### config.mk
export PLATFORM = ihp-sg13g2
export DESIGN_NAME = osc_trig_capture_flat
export DESIGN_NICKNAME = d
export VERILOG_FILES = /design/src/rtl/osc_trig_capture_if.sv /design/src/rtl/osc_trig_capture.sv /design/src/flat_wrapper.sv
export SDC_FILE = /design/constraint.sdc
export NUM_CORES = 1
export LEC_CHECK = 0
export BUFFER_PORTS_ARGS = -buffer_cell sg13g2_buf_2
export CAP_MARGIN = 20
export CORE_MARGIN = 20
export CORE_UTILIZATION = 40
export CTS_CLUSTER_DIAMETER = 60
export DETAILED_ROUTE_END_ITERATION = 10
export GPL_TIMING_DRIVEN = 1
export HOLD_SLACK_MARGIN = 0.05
export PLACE_DENSITY = 0.65
export SLEW_MARGIN = 20
export SYNTH_ARGS = -nofsm -noshare
export SYNTH_HDL_FRONTEND = slang
export SYNTH_SLANG_ARGS = --single-unit
### constraint.sdc
create_clock -name rd_clk -period 2.1 [get_ports rd_clk]
set_input_delay 0.42 -clock rd_clk [delete_from_list [all_inputs] [get_ports rd_clk]]
set_output_delay 0.42 -clock rd_clk [all_outputs]
set_load 0.03 [all_outputs]
### src/rtl/osc_trig_capture_if.sv
// Sample streams around the oscilloscope trigger/capture block.
// The input side faces the prefetch FIFO read port and the output side faces the frame consumer.
interface osc_trig_capture_if #(
  parameter int c_DATA_WIDTH = 8
);
  // Handshake rule for both streams: a beat moves on a rising clock edge
  // exactly when vld & rdy are both 1. The producer holds data/last stable
  // while vld=1 and rdy=0. rdy may depend combinationally on vld.
  logic [c_DATA_WIDTH-1:0] in_data;
  logic                    in_vld;
  logic                    in_rdy;
  logic [c_DATA_WIDTH-1:0] out_data;
  logic                    out_vld;
  logic                    out_rdy;
  logic                    out_last;

  modport master (
    output in_data, in_vld, out_rdy,
    input  in_rdy, out_data, out_vld, out_last
  );

  modport slave (
    input  in_data, in_vld, out_rdy,
    output in_rdy, out_data, out_vld, out_last
  );
endinterface

### src/rtl/osc_trig_capture.sv
// Edge/level trigger and fixed-length frame capture on a sample stream.
// It waits in ARMED for a threshold crossing or a forced trigger, then streams frame_len beats.
module osc_trig_capture #(
  parameter int c_DATA_WIDTH = 8,
  parameter int c_LEN_WIDTH  = 12
) (
  input  logic                    rd_clk,
  input  logic                    rd_rst,
  osc_trig_capture_if.slave       s_if,
  input  logic                    arm,
  input  logic                    abort,
  input  logic [c_DATA_WIDTH-1:0] trig_level,
  input  logic                    trig_edge,
  input  logic                    trig_force,
  input  logic [c_LEN_WIDTH-1:0]  frame_len,
  output logic                    busy,
  output logic                    triggered,
  output logic [1:0]              o_dbg_state
);

  typedef enum logic [1:0] {
    S_IDLE    = 2'd0,
    S_ARMED   = 2'd1,
    S_CAPTURE = 2'd2
  } state_t;

  localparam logic [c_LEN_WIDTH-1:0] c_ONE = 1;

  state_t                  r_state;
  state_t                  w_state_nxt;
  logic [c_DATA_WIDTH-1:0] r_level;
  logic                    r_edge;
  logic [c_LEN_WIDTH-1:0]  r_len;
  logic [c_LEN_WIDTH-1:0]  r_loaded;
  logic [c_DATA_WIDTH-1:0] r_prev;
  logic                    r_prev_vld;
  logic [c_DATA_WIDTH-1:0] r_out_data;
  logic                    r_out_vld;
  logic                    r_out_last;
  logic                    r_triggered;

  logic                    w_in_rdy;
  logic                    w_take;
  logic                    w_xfer;
  logic                    w_arm_ok;
  logic                    w_rise;
  logic                    w_fall;
  logic                    w_hit;
  logic [c_LEN_WIDTH-1:0]  w_loaded_inc;

  assign w_arm_ok     = arm & (frame_len != '0);
  assign w_take       = s_if.in_vld & w_in_rdy;
  assign w_xfer       = r_out_vld & s_if.out_rdy;
  assign w_rise       = (r_prev < r_level) & (s_if.in_data >= r_level);
  assign w_fall       = (r_prev > r_level) & (s_if.in_data <= r_level);
  // Level crossings need a previous sample; force triggers on any sample.
  assign w_hit        = trig_force | (r_prev_vld & (r_edge ? w_fall : w_rise));
  assign w_loaded_inc = r_loaded + c_ONE;

  always_ff @(posedge rd_clk) begin
    if (rd_rst) r_state <= S_IDLE;
    else        r_state <= w_state_nxt;
  end

  always_comb begin
    w_state_nxt = r_state;
    w_in_rdy    = 1'b0;
    case (r_state)
      S_IDLE: begin
        if (w_arm_ok) w_state_nxt = S_ARMED;
      end
      S_ARMED: begin
        w_in_rdy = 1'b1;
        if (s_if.in_vld & w_hit) w_state_nxt = S_CAPTURE;
      end
      S_CAPTURE: begin
        w_in_rdy = (r_loaded < r_len) & (~r_out_vld | s_if.out_rdy);
        if (w_xfer & r_out_last) w_state_nxt = S_IDLE;
      end
      default: w_state_nxt = S_IDLE;
    endcase
    // Abort also blocks the pop in its own cycle so no sample is lost in flight.
    if (abort) begin
      w_state_nxt = S_IDLE;
      w_in_rdy    = 1'b0;
    end
  end

  always_ff @(posedge rd_clk) begin
    if (rd_rst) begin
      r_level     <= '0;
      r_edge      <= 1'b0;
      r_len       <= '0;
      r_loaded    <= '0;
      r_prev      <= '0;
      r_prev_vld  <= 1'b0;
      r_out_data  <= '0;
      r_out_vld   <= 1'b0;
      r_out_last  <= 1'b0;
      r_triggered <= 1'b0;
    end else if (abort) begin
      r_out_vld  <= 1'b0;
      r_out_last <= 1'b0;
    end else begin
      case (r_state)
        S_IDLE: begin
          if (w_arm_ok) begin
            r_level     <= trig_level;
            r_edge      <= trig_edge;
            r_len       <= frame_len;
            r_triggered <= 1'b0;
            r_prev_vld  <= 1'b0;
          end
        end
        S_ARMED: begin
          if (w_take) begin
            if (w_hit) begin
              r_out_data  <= s_if.in_data;
              r_out_vld   <= 1'b1;
              r_out_last  <= (r_len == c_ONE);
              r_loaded    <= c_ONE;
              r_triggered <= 1'b1;
            end else begin
              r_prev     <= s_if.in_data;
              r_prev_vld <= 1'b1;
            end
          end
        end
        S_CAPTURE: begin
          if (w_take) begin
            r_out_data <= s_if.in_data;
            r_out_vld  <= 1'b1;
            r_out_last <= (w_loaded_inc == r_len);
            r_loaded   <= w_loaded_inc;
          end else if (w_xfer) begin
            r_out_vld  <= 1'b0;
            r_out_last <= 1'b0;
          end
        end
        default: ;
      endcase
    end
  end

  assign s_if.in_rdy   = w_in_rdy;
  assign s_if.out_data = r_out_data;
  assign s_if.out_vld  = r_out_vld;
  assign s_if.out_last = r_out_last;
  assign busy          = (r_state != S_IDLE);
  assign triggered     = r_triggered;
  assign o_dbg_state   = r_state;

endmodule

### src/flat_wrapper.sv
// flat-port wrapper written by rule: the top's interface ports become plain ports
module osc_trig_capture_flat 
#(
  parameter int c_DATA_WIDTH = 8,
  parameter int c_LEN_WIDTH  = 12
)
  (rd_clk, rd_rst, arm, abort, trig_level, trig_edge, trig_force, frame_len, busy, triggered, o_dbg_state, s_if_in_data, s_if_in_vld, s_if_out_rdy, s_if_in_rdy, s_if_out_data, s_if_out_vld, s_if_out_last);
  osc_trig_capture_if #(.c_DATA_WIDTH(c_DATA_WIDTH)) s_if_i ();
  input  logic rd_clk;
  input  logic rd_rst;
  input  logic arm;
  input  logic abort;
  input  logic [c_DATA_WIDTH-1:0] trig_level;
  input  logic trig_edge;
  input  logic trig_force;
  input  logic [c_LEN_WIDTH-1:0] frame_len;
  output logic busy;
  output logic triggered;
  output logic [1:0] o_dbg_state;
  input wire logic [$bits(s_if_i.in_data)-1:0] s_if_in_data;
  input wire logic [$bits(s_if_i.in_vld)-1:0] s_if_in_vld;
  input wire logic [$bits(s_if_i.out_rdy)-1:0] s_if_out_rdy;
  output wire logic [$bits(s_if_i.in_rdy)-1:0] s_if_in_rdy;
  output wire logic [$bits(s_if_i.out_data)-1:0] s_if_out_data;
  output wire logic [$bits(s_if_i.out_vld)-1:0] s_if_out_vld;
  output wire logic [$bits(s_if_i.out_last)-1:0] s_if_out_last;
  assign s_if_i.in_data = s_if_in_data;
  assign s_if_i.in_vld = s_if_in_vld;
  assign s_if_i.out_rdy = s_if_out_rdy;
  assign s_if_in_rdy = s_if_i.in_rdy;
  assign s_if_out_data = s_if_i.out_data;
  assign s_if_out_vld = s_if_i.out_vld;
  assign s_if_out_last = s_if_i.out_last;
  osc_trig_capture #(.c_DATA_WIDTH(c_DATA_WIDTH), .c_LEN_WIDTH(c_LEN_WIDTH)) u_core (.rd_clk(rd_clk), .rd_rst(rd_rst), .s_if(s_if_i), .arm(arm), .abort(abort), .trig_level(trig_level), .trig_edge(trig_edge), .trig_force(trig_force), .frame_len(frame_len), .busy(busy), .triggered(triggered), .o_dbg_state(o_dbg_state));
endmodule
== Word level (Yosys, flattened, before mapping) ==
Index checks and enable logic that the tools add are counted.

* Add/sub/neg operators: 1
* Multiply operators: 0
* Div/mod/pow operators: 0
* $lt $le $gt $ge: 5
* Equality and inequality tests: 12
* Shift-type cells: 0
* Mux-type cells: 29
* Bitwise gates (word level): 14
* Reduce and logical (&&, ||, !) cells: 13

{| class="wikitable"
|+ Operator list
! cell !! count
|-
| two-way mux 12 bit || 3
|-
| two-way mux 8 bit || 3
|-
| case mux 12 bit (2 select lines) || 1
|-
| case mux 8 bit (2 select lines) || 1
|-
| AND reduction 5 bit || 3
|-
| adder 12 x 1 -> 12 bit (second input constant) || 1
|-
| equality test 12 x 1 -> 1 bit (second input constant) || 1
|-
| equality test 12 bit || 1
|-
| less-than comparator 12 bit || 1
|-
| two-way mux 1 bit || 12
|-
| != test 2 x 1 -> 1 bit (second input constant) || 6
|-
| nonzero test 12 bit || 1
|-
| case mux 1 bit (2 select lines) || 5
|-
| bitwise AND 1 bit || 9
|-
| >= comparator 8 bit || 1
|-
| > comparator 8 bit || 1
|-
| <= comparator 8 bit || 1
|-
| less-than comparator 8 bit || 1
|-
| AND reduction 4 bit || 2
|-
| two-way mux 2 bit || 3
|-
| case mux 2 bit (3 select lines) || 1
|-
| AND reduction 3 bit || 2
|-
| nonzero test 2 bit || 3
|-
| != test 3 x 1 -> 1 bit (second input constant) || 1
|-
| 7 further kinds || 10
|}

* Flip-flop bits (word level): 55
* Latch bits: 0
* Memory bits (writable): 0
* Memory bits (read-only): 0
* Input port bits: 36
* Output and inout port bits: 15
* Logic and storage cells: 85
* Memories kept: 0

== Longest topological paths before layout ==
Gate-level depths: netlist (run 1).

* Depth in word-level cells: 8
* Gate-level depth with buffers: 12
* Mapped depth without buffers: 8

== Worst setup path after synthesis (run 1) ==
Ideal clock, no wire load.

* Path type: input -> register
* Start point: input s_if_in_data[7]
* End point: register u_core.r_loaded[2]
* Setup time: 124 ps
* Arrival time: 1587 ps
* Required time: 1976 ps
* Path slack: 389 ps
* Cell stages on the path: 10
* Path buffers: 2
* Path through: nand2b_2 nand4_1 nor4_2 a221oi_1 o21ai_1 o21ai_1 buf_4 buf_16 or4_1 a21oi_2

* Word-level cells in the longest chain between the ends: 7
* Elaborated cells between the ends (all ways): 9
* Classes of those cells: order compare (2); eq/ne (1); mux (1); bitwise (4); reduce/logical (1)

{| class="wikitable"
|+ RTL lines
! what !! line !! RTL
|-
| start, declared || flat_wrapper.sv:20 || <nowiki>input wire logic [$bits(s_if_i.in_data)-1:0] s_if_in_data;</nowiki>
|-
| >= comparator 8 bit / <= comparator 8 bit (equally long branches) || osc_trig_capture.sv:54, osc_trig_capture.sv:55 ||
|-
| bitwise AND 1 bit (on tied branches) || osc_trig_capture.sv:54, osc_trig_capture.sv:55 ||
|-
| two-way mux 1 bit * || osc_trig_capture.sv:57 || <nowiki>assign w_hit = trig_force | (r_prev_vld & (r_edge ? w_fall : w_rise));</nowiki>
|-
| bitwise AND 1 bit * || osc_trig_capture.sv:57 ||
|-
| OR 1 bit * || osc_trig_capture.sv:57 ||
|-
| != test 2 x 1 -> 1 bit (no source line) * || n/a ||
|-
| AND reduction 5 bit (no source line) * || n/a ||
|-
| end signal, assigned || osc_trig_capture.sv:121 || <nowiki>r_loaded <= c_ONE;</nowiki>
|-
| end signal, assigned || osc_trig_capture.sv:134 || <nowiki>r_loaded <= w_loaded_inc;</nowiki>
|-
| end, declared || osc_trig_capture.sv:34 || <nowiki>logic [c_LEN_WIDTH-1:0] r_loaded;</nowiki>
|}

Mark *: on every way between the ends. The rest lies on a longest branch, timed or not.
A chain may end at the register's enable or synchronous reset.

== Worst setup path after layout (run 1) ==
* Start point: register u_core.r_state[1] (netlist: u_core.o_dbg_state[1])
* End point: output s_if_in_rdy

* Word-level cells in the longest chain between the ends: 3
* Elaborated cells between the ends (all ways): 4
* Classes of those cells: eq/ne (2); mux (2)

{| class="wikitable"
|+ RTL lines
! what !! line !! RTL
|-
| start, declared || osc_trig_capture.sv:29 || <nowiki>state_t r_state;</nowiki>
|-
| start signal, assigned || osc_trig_capture.sv:62 || <nowiki>else r_state <= w_state_nxt;</nowiki>
|-
| equality test 2 bit / equality test 2 x 1 -> 1 bit (equally long branches) || osc_trig_capture.sv:68 || <nowiki>case (r_state)</nowiki>
|-
| case mux 1 bit (2 select lines) * || osc_trig_capture.sv:68 ||
|-
| two-way mux 1 bit * || osc_trig_capture.sv:83 || <nowiki>if (abort) begin</nowiki>
|-
| end, declared || flat_wrapper.sv:23 || <nowiki>output wire logic [$bits(s_if_i.in_rdy)-1:0] s_if_in_rdy;</nowiki>
|}

Marked as above.

==> results of run 1 <==
[power groups by stage]
| stage | logic, µW | registers [µW] | clock network [µW] |
|---|---|---|---|
| finish | 184 | 1460 | 391 |
| global route | 206 | 1460 | 440 |
| CTS | 183 | 1460 | 410 |
| detailed placement | 182 | 1480 | 0 |
| global placement | 180 | 1480 | 0 |
| floorplan | 127 | 1480 | 0 |
[area by class of cell]
cell class	count	area, µm²	area share (%)
Sequential cell	55	2690	36.0
Multi-Input combinational cell	355	3460	46.2
Clock inverter	1	5.44	0.0727
Tie cell	55	399	5.33
Clock buffer	9	131	1.75
Timing Repair Buffer	81	679	9.07
Inverter	21	116	1.55
[flip-flops by register name, indices dropped and copies added, names as in the netlist]
register	flops
u_core.o_dbg_state	2
u_core.s_if.out_last	1
u_core.triggered	1
u_core.r_edge	1
u_core.r_prev_vld	1
u_core.r_len	12
u_core.r_level	8
u_core.r_prev	8
u_core.r_loaded	12
u_core.s_if.out_vld	1
u_core.s_if.out_data	8
[cells by family after synthesis]
logic type,synth area share [%]
mux,2.69
flops,40.0
xor+xnor,1.94
buf+inv,8.64
other cells,0.108
simple gates,30.3
compound gates,16.4
[worst register-to-register path: cells and delay by family, from the launching register on]
family | cells | stage delay [ns]
AOI/OAI and AO/OA | 3 | 0.43
buffers and inverters | 1 | 0.15
DFF | 1 | 0.28
and+or+nand+nor | 5 | 0.81
[through the flow]
| stage | util, % | worst slack (ns) | power [µW] | std cells |
|---|---|---|---|---|
| 2_1_floorplan | - | 0.389 | 1600 | 522 |
| 3_3_place_gp | 45.5 | 0.143 | 1660 | 567 |
| 3_5_place_dp | 45.5 | 0.0897 | 1660 | 567 |
| 4_1_cts | 46.3 | 0.203 | 2050 | 577 |
| 5_1_grt | 46.3 | 0.0818 | 2110 | 577 |
| 6_report | 46.3 | 0.222 | 2040 | 577 |
[final timing paths]
check | endpoint | slack [ns]
worst max-delay path | s_if_in_rdy | 0.22
worst max register to register | u_core.s_if.out_last | 0.29
worst min register to register | u_core.triggered | 0.29
worst min-delay path | u_core.triggered | 0.29
[metal layers]
layer / up-vias / track usage, % / wire [µm]
Metal4: 2 / 0 / 204
Metal5: - / 0 / 31
Metal1: 1808 / - / -
Metal2: 1533 / 13.9 / 6290
Metal3: 46 / 11.7 / 6840
[placed cells by master, fill, tap and decap left out, types with 2 or more instances in the layout]
| master | instances |
|---|---|
| buf_1 | 31 |
| xor2_1 | 5 |
| nand2_1 | 64 |
| mux2_1 | 10 |
| nor4_2 | 2 |
| a21oi_1 | 57 |
| nor4_1 | 11 |
| buf_2 | 50 |
| a221oi_1 | 14 |
| nor2_1 | 17 |
| nor3_1 | 7 |
| a22oi_1 | 6 |
| nand3b_1 | 5 |
| buf_4 | 9 |
| nand3_1 | 7 |
| inv_1 | 21 |
| nand4_1 | 8 |
| and3_1 | 5 |
| or2_1 | 9 |
| xnor2_1 | 4 |
| nor3_2 | 3 |
| tiehi | 55 |
| o21ai_1 | 31 |
| and2_1 | 5 |
| a21o_1 | 2 |
| nand2b_1 | 43 |
| or3_1 | 2 |
| dfrbpq_1 | 55 |
| and4_1 | 2 |
| nor2b_1 | 33 |
==> metrics.txt, run 1 <==
run status complete, no violations; reg2reg path depth 9; prevailing post-synth register cell dfrbpq_1; Setup CP Type reg2out; Final Cycle Share 89.4%; layout cell share with drive strength beyond 1 11.6%; FMAX 532 MHz; CTS resizes 0; # diodes 0; Setup crit end kind output port; number of setup violations in the final report 0; Syn Inst Count 468; via count 3389; drt wl/cell 23.2 µm; Leakage Power 0.559 µW; Post-synth top cells 64 x nand2_1, 57 x a21oi_1, 55 x dfrbpq_1; Peak VDD IR 2.89 mV; starting density of the core 41.7%; Min-Delay Path Class reg2reg; die height 170 µm; Total GRT Usage 6.34%; clk_skew 0.00849 ns; IO Port Bufs 50; post-synth top area cell dfrbpq_1; Internal Power 1680 µW; Final Wtd Congestion 0.502; worst slew slack as a fraction of its limit 90.0%; Hold Buf Count CTS 0; CTS Buf Count 9; Stages on worst setup path 6; CTS root buf buf_4; nets 614; io pins 51; Seq pwr share 71.8%; initial DRC count 155; fin area 0.00748 mm²; Ys Warns 1; Area contributors post-synth dfrbpq_1 40%, a21oi_1 7.7%, nand2_1 6.9%, nand2b_1 5.8%, nor2b_1 4.4%; post-CTS setup buffers 0; min Tclk post-route 1.88 ns; Clock Latency Late Sink 0.24 ns; DRT Pass-1 Iters 4; RSZ-0062 raised after global routing false; synthesized cell area 0.00674 mm²; core area 0.0162 mm²; Residual DRC 0; worst-path cell chain nor2b_1 -> nand4_1 -> nor4_1 -> o21ai_1 -> a21oi_1 -> buf_2; Clock power frac 19.2%; Seq cells post-synth 55; Top delay family on crit path simple AND/OR/NAND/NOR gates; Syn Area/Cell 14.4 µm²; count leader, synth nand2_1; worst hold slack 0.294 ns; global route total overflow 0; worst slew pin tran 0.251 ns; Final Hold Viols 0; switching portion of total power 17.3%; CP bufs+invs 1; final WL 13400 µm; global-route wire length before repair 21200 µm; logic gate share of total power 9.0%; max-cap violations 0; Routed Antenna Nets 0; DIE WIDTH 170 µm; CP max stage delay 0.27 ns; placed cell areas 0.00735 mm²; # Taps 0; largest net degree at the start of global routing 9; Crit Path Max Fanout 8; CTS tree done; CTS Sinks 55; Worst Setup Start Kind flip-flop; Rows 33; initial antenna violation count 0; post-route setup TNS 0 ns; max-fanout violation count 0; dpl hpwl 10700 µm; FILL cells 1020; pwr dens 272 mW/mm²; die area 0.0288 mm²; Crit. Startpoint u_core.o_dbg_state[1]; crit path DAT 1.46 ns; Clock Path Buffers 2; post-synthesis sequential area ratio 40.0%; CP max-delay cell dfrbpq_1; Yosys top cell area share 40.0%; Worst-path clk slew 0.05 ns; Layout Area Growth over Synthesis 11.0%; Cell variety after synth 36; worst hold path startpoint u_core.triggered; switching power 353 µW; RR Startpoint u_core.r_loaded[2]; Worst Hold Depth 2; vias in the first global route 3544; Worst EP required 1.68 ns; Via density 5.87; CTS H-Tree Depth 3; Slew Viols, Final 0
Power figures use the tool's default switching activity.
==> run 2: changes to the inputs <==
--- a/config.mk
+++ b/config.mk
@@ -14,6 +14,7 @@
 export GPL_TIMING_DRIVEN = 1
 export HOLD_SLACK_MARGIN = 0.05
 export PLACE_DENSITY = 0.65
+export RECOVER_POWER = 100
 export SLEW_MARGIN = 20
 export SYNTH_ARGS = -nofsm -noshare
 export SYNTH_HDL_FRONTEND = slang
==> run 2 against run 1 <==
Compared with the run above:
- final area is 0.53% lower
- utilization is 0.25 points lower
- fmax is 1.3% lower
- total power hardly changed
- combinational power hardly changed
- clock-buffer cell count stayed put
- worst hold slack worse by 0.0021 ns
- first-iteration DRC count is 7.7% lower
- flip-flop and latch count stayed put
- non-clock buffer count stayed put
- clock power hardly changed
- critical path type unchanged
- largest cell class unchanged
==> metrics.txt, run 2 (same netlist as run 1, synthesis figures left out) <==
Min-Delay Path Class reg2reg (unchanged); Clock Latency Late Sink 0.24 ns (about the same); Slew Viols, Final 0 (unchanged); # diodes 0 (unchanged); Clock power frac 19.3% (was 19.2%); Layout Area Growth over Synthesis 10.4% (was 11.0%); io pins 51 (unchanged); WL Metal2 6310 µm (was 6290 µm); Clock Path Buffers 2 (unchanged); Setup CP Type reg2out (unchanged); Peak VDD IR 2.73 mV (was 2.89 mV); FMAX 526 MHz (was 532 MHz); Crit. Startpoint u_core.o_dbg_state[1] (unchanged); Routed Antenna Nets 0 (unchanged); dpl hpwl 10700 µm (unchanged); drt wl/cell 23.2 µm (about the same); max-cap violations 0 (unchanged); Worst-path clk slew 0.05 ns (about the same); Final Cycle Share 90.6% (was 89.4%); IO Port Bufs 50 (unchanged); max-fanout violation count 0 (unchanged); flop-to-flop setup slack 0.27 ns (was 0.29 ns); initial DRC count 143 (was 155); Final Hold Viols 0 (unchanged); switching portion of total power 17.5% (was 17.3%); via count 3374 (was 3389); final WL 13400 µm (about the same); CP max stage delay 0.26 ns (was 0.27 ns); die area 0.0288 mm² (unchanged); # Taps 0 (unchanged); core area 0.0162 mm² (unchanged); layout cell share with drive strength beyond 1 8.67% (was 11.6%); Final Wtd Congestion 0.502 (unchanged); wire length on Metal4 150 µm (was 204 µm); Setup crit end kind output port (unchanged); top flop regs u_core.r_len x12, u_core.r_loaded x12 (unchanged); clk_skew 0.0101 ns (was 0.00849 ns); switching power 356 µW (was 353 µW); number of setup violations in the final report 0 (unchanged); worst hold slack 0.292 ns (was 0.294 ns); commonest non-fill, non-tap cells in the layout 64 x nand2_1, 57 x a21oi_1, 55 x dfrbpq_1, 55 x tiehi, 47 x buf_1 (was 64 x nand2_1, 57 x a21oi_1, 55 x dfrbpq_1, 55 x tiehi, 50 x buf_2); Worst EP required 1.68 ns (about the same); crit path DAT 1.48 ns (was 1.46 ns); CTS tree done (unchanged); nets 614 (unchanged); worst slew slack as a fraction of its limit 90.0% (about the same); CTS H-Tree Depth 3 (unchanged); Crit Path Max Fanout 8 (unchanged); CP max-delay cell dfrbpq_1 (unchanged); worst slew pin tran 0.251 ns (about the same); CTS Sinks 55 (unchanged); DRT Pass-1 Iters 4 (unchanged); logic gate share of total power 8.9% (was 9.0%); DIE WIDTH 170 µm (unchanged); post-route setup TNS 0 ns (unchanged); vias in the first global route 3544 (unchanged); starting density of the core 41.7% (unchanged); FILL cells 1029 (was 1020); max layer used Metal4 (was Metal5); global route total overflow 0 (unchanged); worst-path cell chain nor2b_1 -> nand4_1 -> nor4_1 -> o21ai_1 -> a21oi_1 -> buf_1 (was nor2b_1 -> nand4_1 -> nor4_1 -> o21ai_1 -> a21oi_1 -> buf_2); RSZ-0062 raised after global routing false (unchanged); commonest non-fill, non-tap cell in the layout nand2_1 (unchanged); Hold Buf Count CTS 0 (unchanged); largest net degree at the start of global routing 9 (unchanged); Internal Power 1680 µW (about the same); Worst Setup Start Kind flip-flop (unchanged); post-CTS setup buffers 0 (unchanged); CP Capture Point s_if_in_rdy (unchanged); global-route wire length before repair 21200 µm (unchanged); run status complete, no violations (unchanged); worst r2r dst u_core.r_loaded[0] (was u_core.s_if.out_last); CTS resizes 0 (unchanged); initial antenna violation count 0 (unchanged); Residual DRC 0 (unchanged); Leakage Power 0.560 µW (was 0.559 µW); RR Startpoint u_core.r_level[7] (was u_core.r_loaded[2]); Rows 33 (unchanged); pwr dens 274 mW/mm² (was 272 mW/mm²); WL Metal3 6900 µm (was 6840 µm); CTS Buf Count 9 (unchanged); Seq pwr share 71.7% (was 71.8%); die height 170 µm (unchanged); reg2reg path depth 10 (was 9); min Tclk post-route 1.90 ns (was 1.88 ns); Total GRT Usage 6.34% (unchanged); Via density 5.85 (was 5.87); CTS root buf buf_4 (unchanged)
-- run 2: changes by cell type in the layout (fill, tap and decap cells not counted) --
cell	before	now
nor4_1	11	12
buf_1	31	47
buf_2	50	34
nor4_2	2	1
-- run 2: area by class of cell --
cell class                 count  area [µm²]  area share (%)
clock inverter                 1        5.44          0.0731
multi-input combinational    355        3450            46.3
tie                           55         399            5.36
inverter                      21         116            1.56
sequential                    55        2690            36.2
timing repair buffer          81         650            8.73
clock buffer                   9         131            1.75
-- run 2: through the flow --
step / area (µm²) / power, µW / worst slack (ns) / std cells / util [%]
after global placement: 7350 / 1660 / 0.143 / 567 / 45.5
after global routing: 7440 / 2110 / 0.0536 / 577 / 46.0
final: 7440 / 2040 / 0.198 / 577 / 46.0
after floorplan: 7140 / 1600 / 0.389 / 522 / -
after detailed placement: 7350 / 1660 / 0.0897 / 567 / 45.5
after CTS: 7480 / 2050 / 0.203 / 577 / 46.3
-- run 2: worst min-delay path by stage --
| stage | start | end | slack, ns | depth (start not counted) |
|---|---|---|---|---|
| floorplan | u_core.r_prev_vld | u_core.r_prev_vld | 0.27 | 2 |
| global placement | u_core.triggered | u_core.triggered | 0.28 | 2 |
| detailed placement | u_core.triggered | u_core.triggered | 0.28 | 2 |
| CTS | u_core.triggered | u_core.triggered | 0.30 | 2 |
| global route | u_core.triggered | u_core.triggered | 0.31 | 2 |
| finish | u_core.triggered | u_core.triggered | 0.29 | 2 |
-- run 2: worst max-delay path, delay by kind of cell (launching register included) --
family | cells | cell delay [ns]
compound gates | 2 | 0.28
buf+inv | 1 | 0.17
simple gates | 3 | 0.52
flops | 1 | 0.26
-- run 2: per-layer routing --
| metal | vias up | GRT usage [%] |
|---|---|---|
| Metal3 | 42 | 11.7 |
| Metal5 | - | 0 |
| Metal4 | 0 | 0 |
| Metal1 | 1808 | - |
| Metal2 | 1524 | 13.9 |
-- run 2: power groups by stage --
stage	registers, µW	clock network, µW	logic, µW
floorplan	1480	0	127
finish	1460	394	182
global route	1460	440	204
CTS	1460	410	183
detailed placement	1480	0	182
global placement	1480	0	180
==> run 3: changes to the inputs <==
--- a/config.mk
+++ b/config.mk
@@ -11,7 +11,7 @@
 export CORE_UTILIZATION = 40
 export CTS_CLUSTER_DIAMETER = 60
 export DETAILED_ROUTE_END_ITERATION = 10
-export GPL_TIMING_DRIVEN = 1
+export GPL_TIMING_DRIVEN = 0
 export HOLD_SLACK_MARGIN = 0.05
 export PLACE_DENSITY = 0.65
 export RECOVER_POWER = 100
==> run 3 against run 2 <==
Compared with the run above:
- largest cell class unchanged
- die area stayed put
- global-route usage is 0.45 points higher
- critical path depth up 9
- clock-buffer cell count stayed put
- first-iteration DRC count increased by 3.5%
- combinational power up 9%
- sequential power about the same
- total power increased by 0.56%
==> metrics.txt, run 3 (same netlist as run 1, synthesis figures left out) <==
die area 0.0288 mm² (unchanged); switching portion of total power 17.5% (about the same); WL Metal3 6950 µm (was 6900 µm); Setup CP Type reg2reg (was reg2out); CTS Buf Count 9 (unchanged); worst slack, placed -0.126 ns (was 0.0897 ns); Crit Path Max Fanout 8 (unchanged); Seq pwr share 71.2% (was 71.7%); Clock Path Buffers 2 (unchanged); RR Startpoint u_core.o_dbg_state[1] (was u_core.r_level[7]); Routed Antenna Nets 0 (unchanged); CTS root buf buf_4 (unchanged); flop-to-flop setup slack 0.14 ns (was 0.27 ns); io pins 51 (unchanged); CP most frequent cell buf_4; Final Cycle Share 93.3% (was 90.6%); Slew Viols, Final 0 (unchanged); CTS tree done (unchanged); commonest non-fill, non-tap cells in the layout 64 x nand2_1, 57 x a21oi_1, 55 x dfrbpq_1, 55 x tiehi, 50 x buf_1 (was 64 x nand2_1, 57 x a21oi_1, 55 x dfrbpq_1, 55 x tiehi, 47 x buf_1); Internal Power 1690 µW (was 1680 µW); Peak VDD IR 5.48 mV (was 2.73 mV); wire length on Metal4 264 µm (was 150 µm); final WL 14100 µm (was 13400 µm); max-fanout violation count 0 (unchanged); Via density 5.79 (was 5.85); # diodes 0 (unchanged); starting density of the core 41.7% (unchanged); worst hold endpoint u_core.triggered (unchanged); CTS Sinks 55 (unchanged); global-route wire length before repair 22500 µm (was 21200 µm); worst slew pin tran 0.286 ns (was 0.251 ns); IO Port Bufs 49 (was 50); Min-Delay Path Class reg2reg (unchanged); global route total overflow 0 (unchanged); CP bufs+invs 7 (was 1); Crit. Startpoint u_core.o_dbg_state[1] (unchanged); Clock power frac 19.1% (was 19.3%); setup ws final 0.140 ns (was 0.198 ns); via count 3489 (was 3374); Residual DRC 0 (unchanged); top flop regs u_core.r_len x12, u_core.r_loaded x12 (unchanged); worst-path cell chain buf_8 -> nor2b_1 -> buf_4 -> buf_4 -> nand4_1 -> nor4_2 -> o21ai_1 -> buf_4 -> a21oi_1 -> o21ai_1 -> buf_4 -> buf_16 -> buf_2 -> or4_1 -> a21oi_2 (was nor2b_1 -> nand4_1 -> nor4_1 -> o21ai_1 -> a21oi_1 -> buf_1); WL Metal2 6870 µm (was 6310 µm); fin area 0.00788 mm² (was 0.00744 mm²); CP max stage delay 0.22 ns (was 0.26 ns); core area 0.0162 mm² (unchanged); Rows 33 (unchanged); worst r2r dst u_core.r_loaded[2] (was u_core.r_loaded[0]); layout cell share with drive strength beyond 1 12.4% (was 8.67%); Layout Area Growth over Synthesis 16.8% (was 10.4%); pwr dens 260 mW/mm² (was 274 mW/mm²); fin cells 603 (was 577); vias in the first global route 3665 (was 3544); Total GRT Usage 6.79% (was 6.34%); worst hold path startpoint u_core.triggered (unchanged); dpl hpwl 11500 µm (was 10700 µm); Final Hold Viols 0 (unchanged); Leakage Power 0.545 µW (was 0.560 µW); Worst Setup Start Kind flip-flop (unchanged); number of setup violations in the final report 0 (unchanged); largest net degree at the start of global routing 9 (unchanged); Worst-path clk slew 0.05 ns (about the same); post-route setup TNS 0 ns (unchanged); crit path DAT 2.07 ns (was 1.48 ns); drt wl/cell 23.4 µm (was 23.2 µm); placed cell areas 0.00773 mm² (was 0.00735 mm²); reg2reg path depth 15 (was 10); initial DRC count 148 (was 143); # Taps 0 (unchanged); max-cap violations 0 (unchanged); worst hold slack 0.291 ns (was 0.292 ns); worst slew slack as a fraction of its limit 88.6% (was 90.0%); CTS H-Tree Depth 3 (unchanged); DIE WIDTH 170 µm (unchanged); FMAX 510 MHz (was 526 MHz); dpl cells 592 (was 567); clk_skew 0.00696 ns (was 0.0101 ns); nets 640 (was 614); min Tclk post-route 1.96 ns (was 1.90 ns); DRT Pass-1 Iters 4 (unchanged); Hold Buf Count CTS 0 (unchanged); max layer used Metal5 (was Metal4); commonest non-fill, non-tap cell in the layout nand2_1 (unchanged); switching power 359 µW (was 356 µW); Worst Hold Depth 2 (unchanged); die height 170 µm (unchanged); Worst EP required 2.21 ns (was 1.68 ns); Clock Latency Late Sink 0.23 ns (was 0.24 ns); logic gate share of total power 9.7% (was 8.9%); Final Wtd Congestion 0.495 (was 0.502); CP max-delay cell or4_1 (was dfrbpq_1); initial antenna violation count 0 (unchanged); Setup crit end kind flip-flop (was output port); run status complete, no violations (unchanged); Top delay family on crit path buffers and inverters (was simple AND/OR/NAND/NOR gates)
[run 3: changes by cell type in the layout (fill, tap and decap cells not counted)]
cell,delta
nor4_2,+2
nor4_1,-2
buf_1,+3
buf_4,+8
buf_2,+7
buf_8,+7
buf_16,+1
[run 3: area by class of cell]
type | instances | area, µm²
plain buffers | 36 | 466
clock buffers | 9 | 131
clock inverters | 1 | 5.44
fillers | 1001 | 8290
inverters | 21 | 116
multi-input cells | 355 | 3470
flip-flops and latches | 55 | 2690
tie cells | 55 | 399
repair buffers | 71 | 595
[run 3: per-stage QoR]
stage / utilization [%] / power, µW
global route: 48.7 / 2130
finish: 48.7 / 2050
CTS: 48.7 / 2070
global placement: 46.9 / 1670
detailed placement: 47.8 / 1680
floorplan: - / 1600
[run 3: worst max path at each step]
stage               depth (start not counted)  slack, ns            endpoint
floorplan                                  10       0.39  u_core.r_loaded[2]
global placement                           11       0.13  u_core.r_loaded[2]
detailed placement                         12      -0.13  u_core.r_loaded[2]
CTS                                        14       0.07  u_core.r_loaded[2]
global route                               15     -0.007  u_core.r_loaded[2]
finish                                     15       0.14  u_core.r_loaded[2]
[run 3: power groups by stage]
stage	clock (µW)	sequential, µW	combinational [µW]
finish	391	1460	199
global route	446	1460	222
global placement	0	1480	191
detailed placement	0	1480	198
CTS	413	1460	199
floorplan	0	1480	127
[run 3: metal layers]
layer | vias up | track usage (%)
Metal2 | 1563 | 15.5
Metal5 | - | 0
Metal3 | 62 | 12.0
Metal4 | 2 | 0.0479
Metal1 | 1862 | -
[run 3: what timing repair did]
action / 4_1_cts / 5_1_grt
pin swaps: 0 / 1
setup buffers: 0 / 1
setup endpoints to repair: 5 / 7
resized for setup: 2 / 3
[run 3: worst register-to-register path, stage delays in order (launching register included)]
cell,delay (ns)
dfrbpq_1,0.21
buf_8,0.09
nor2b_1,0.10
buf_4,0.10
buf_4,0.12
nand4_1,0.15
nor4_2,0.12
o21ai_1,0.07
buf_4,0.10
a21oi_1,0.09
o21ai_1,0.06
buf_4,0.11
buf_16,0.08
buf_2,0.14
or4_1,0.22
a21oi_2,0.08
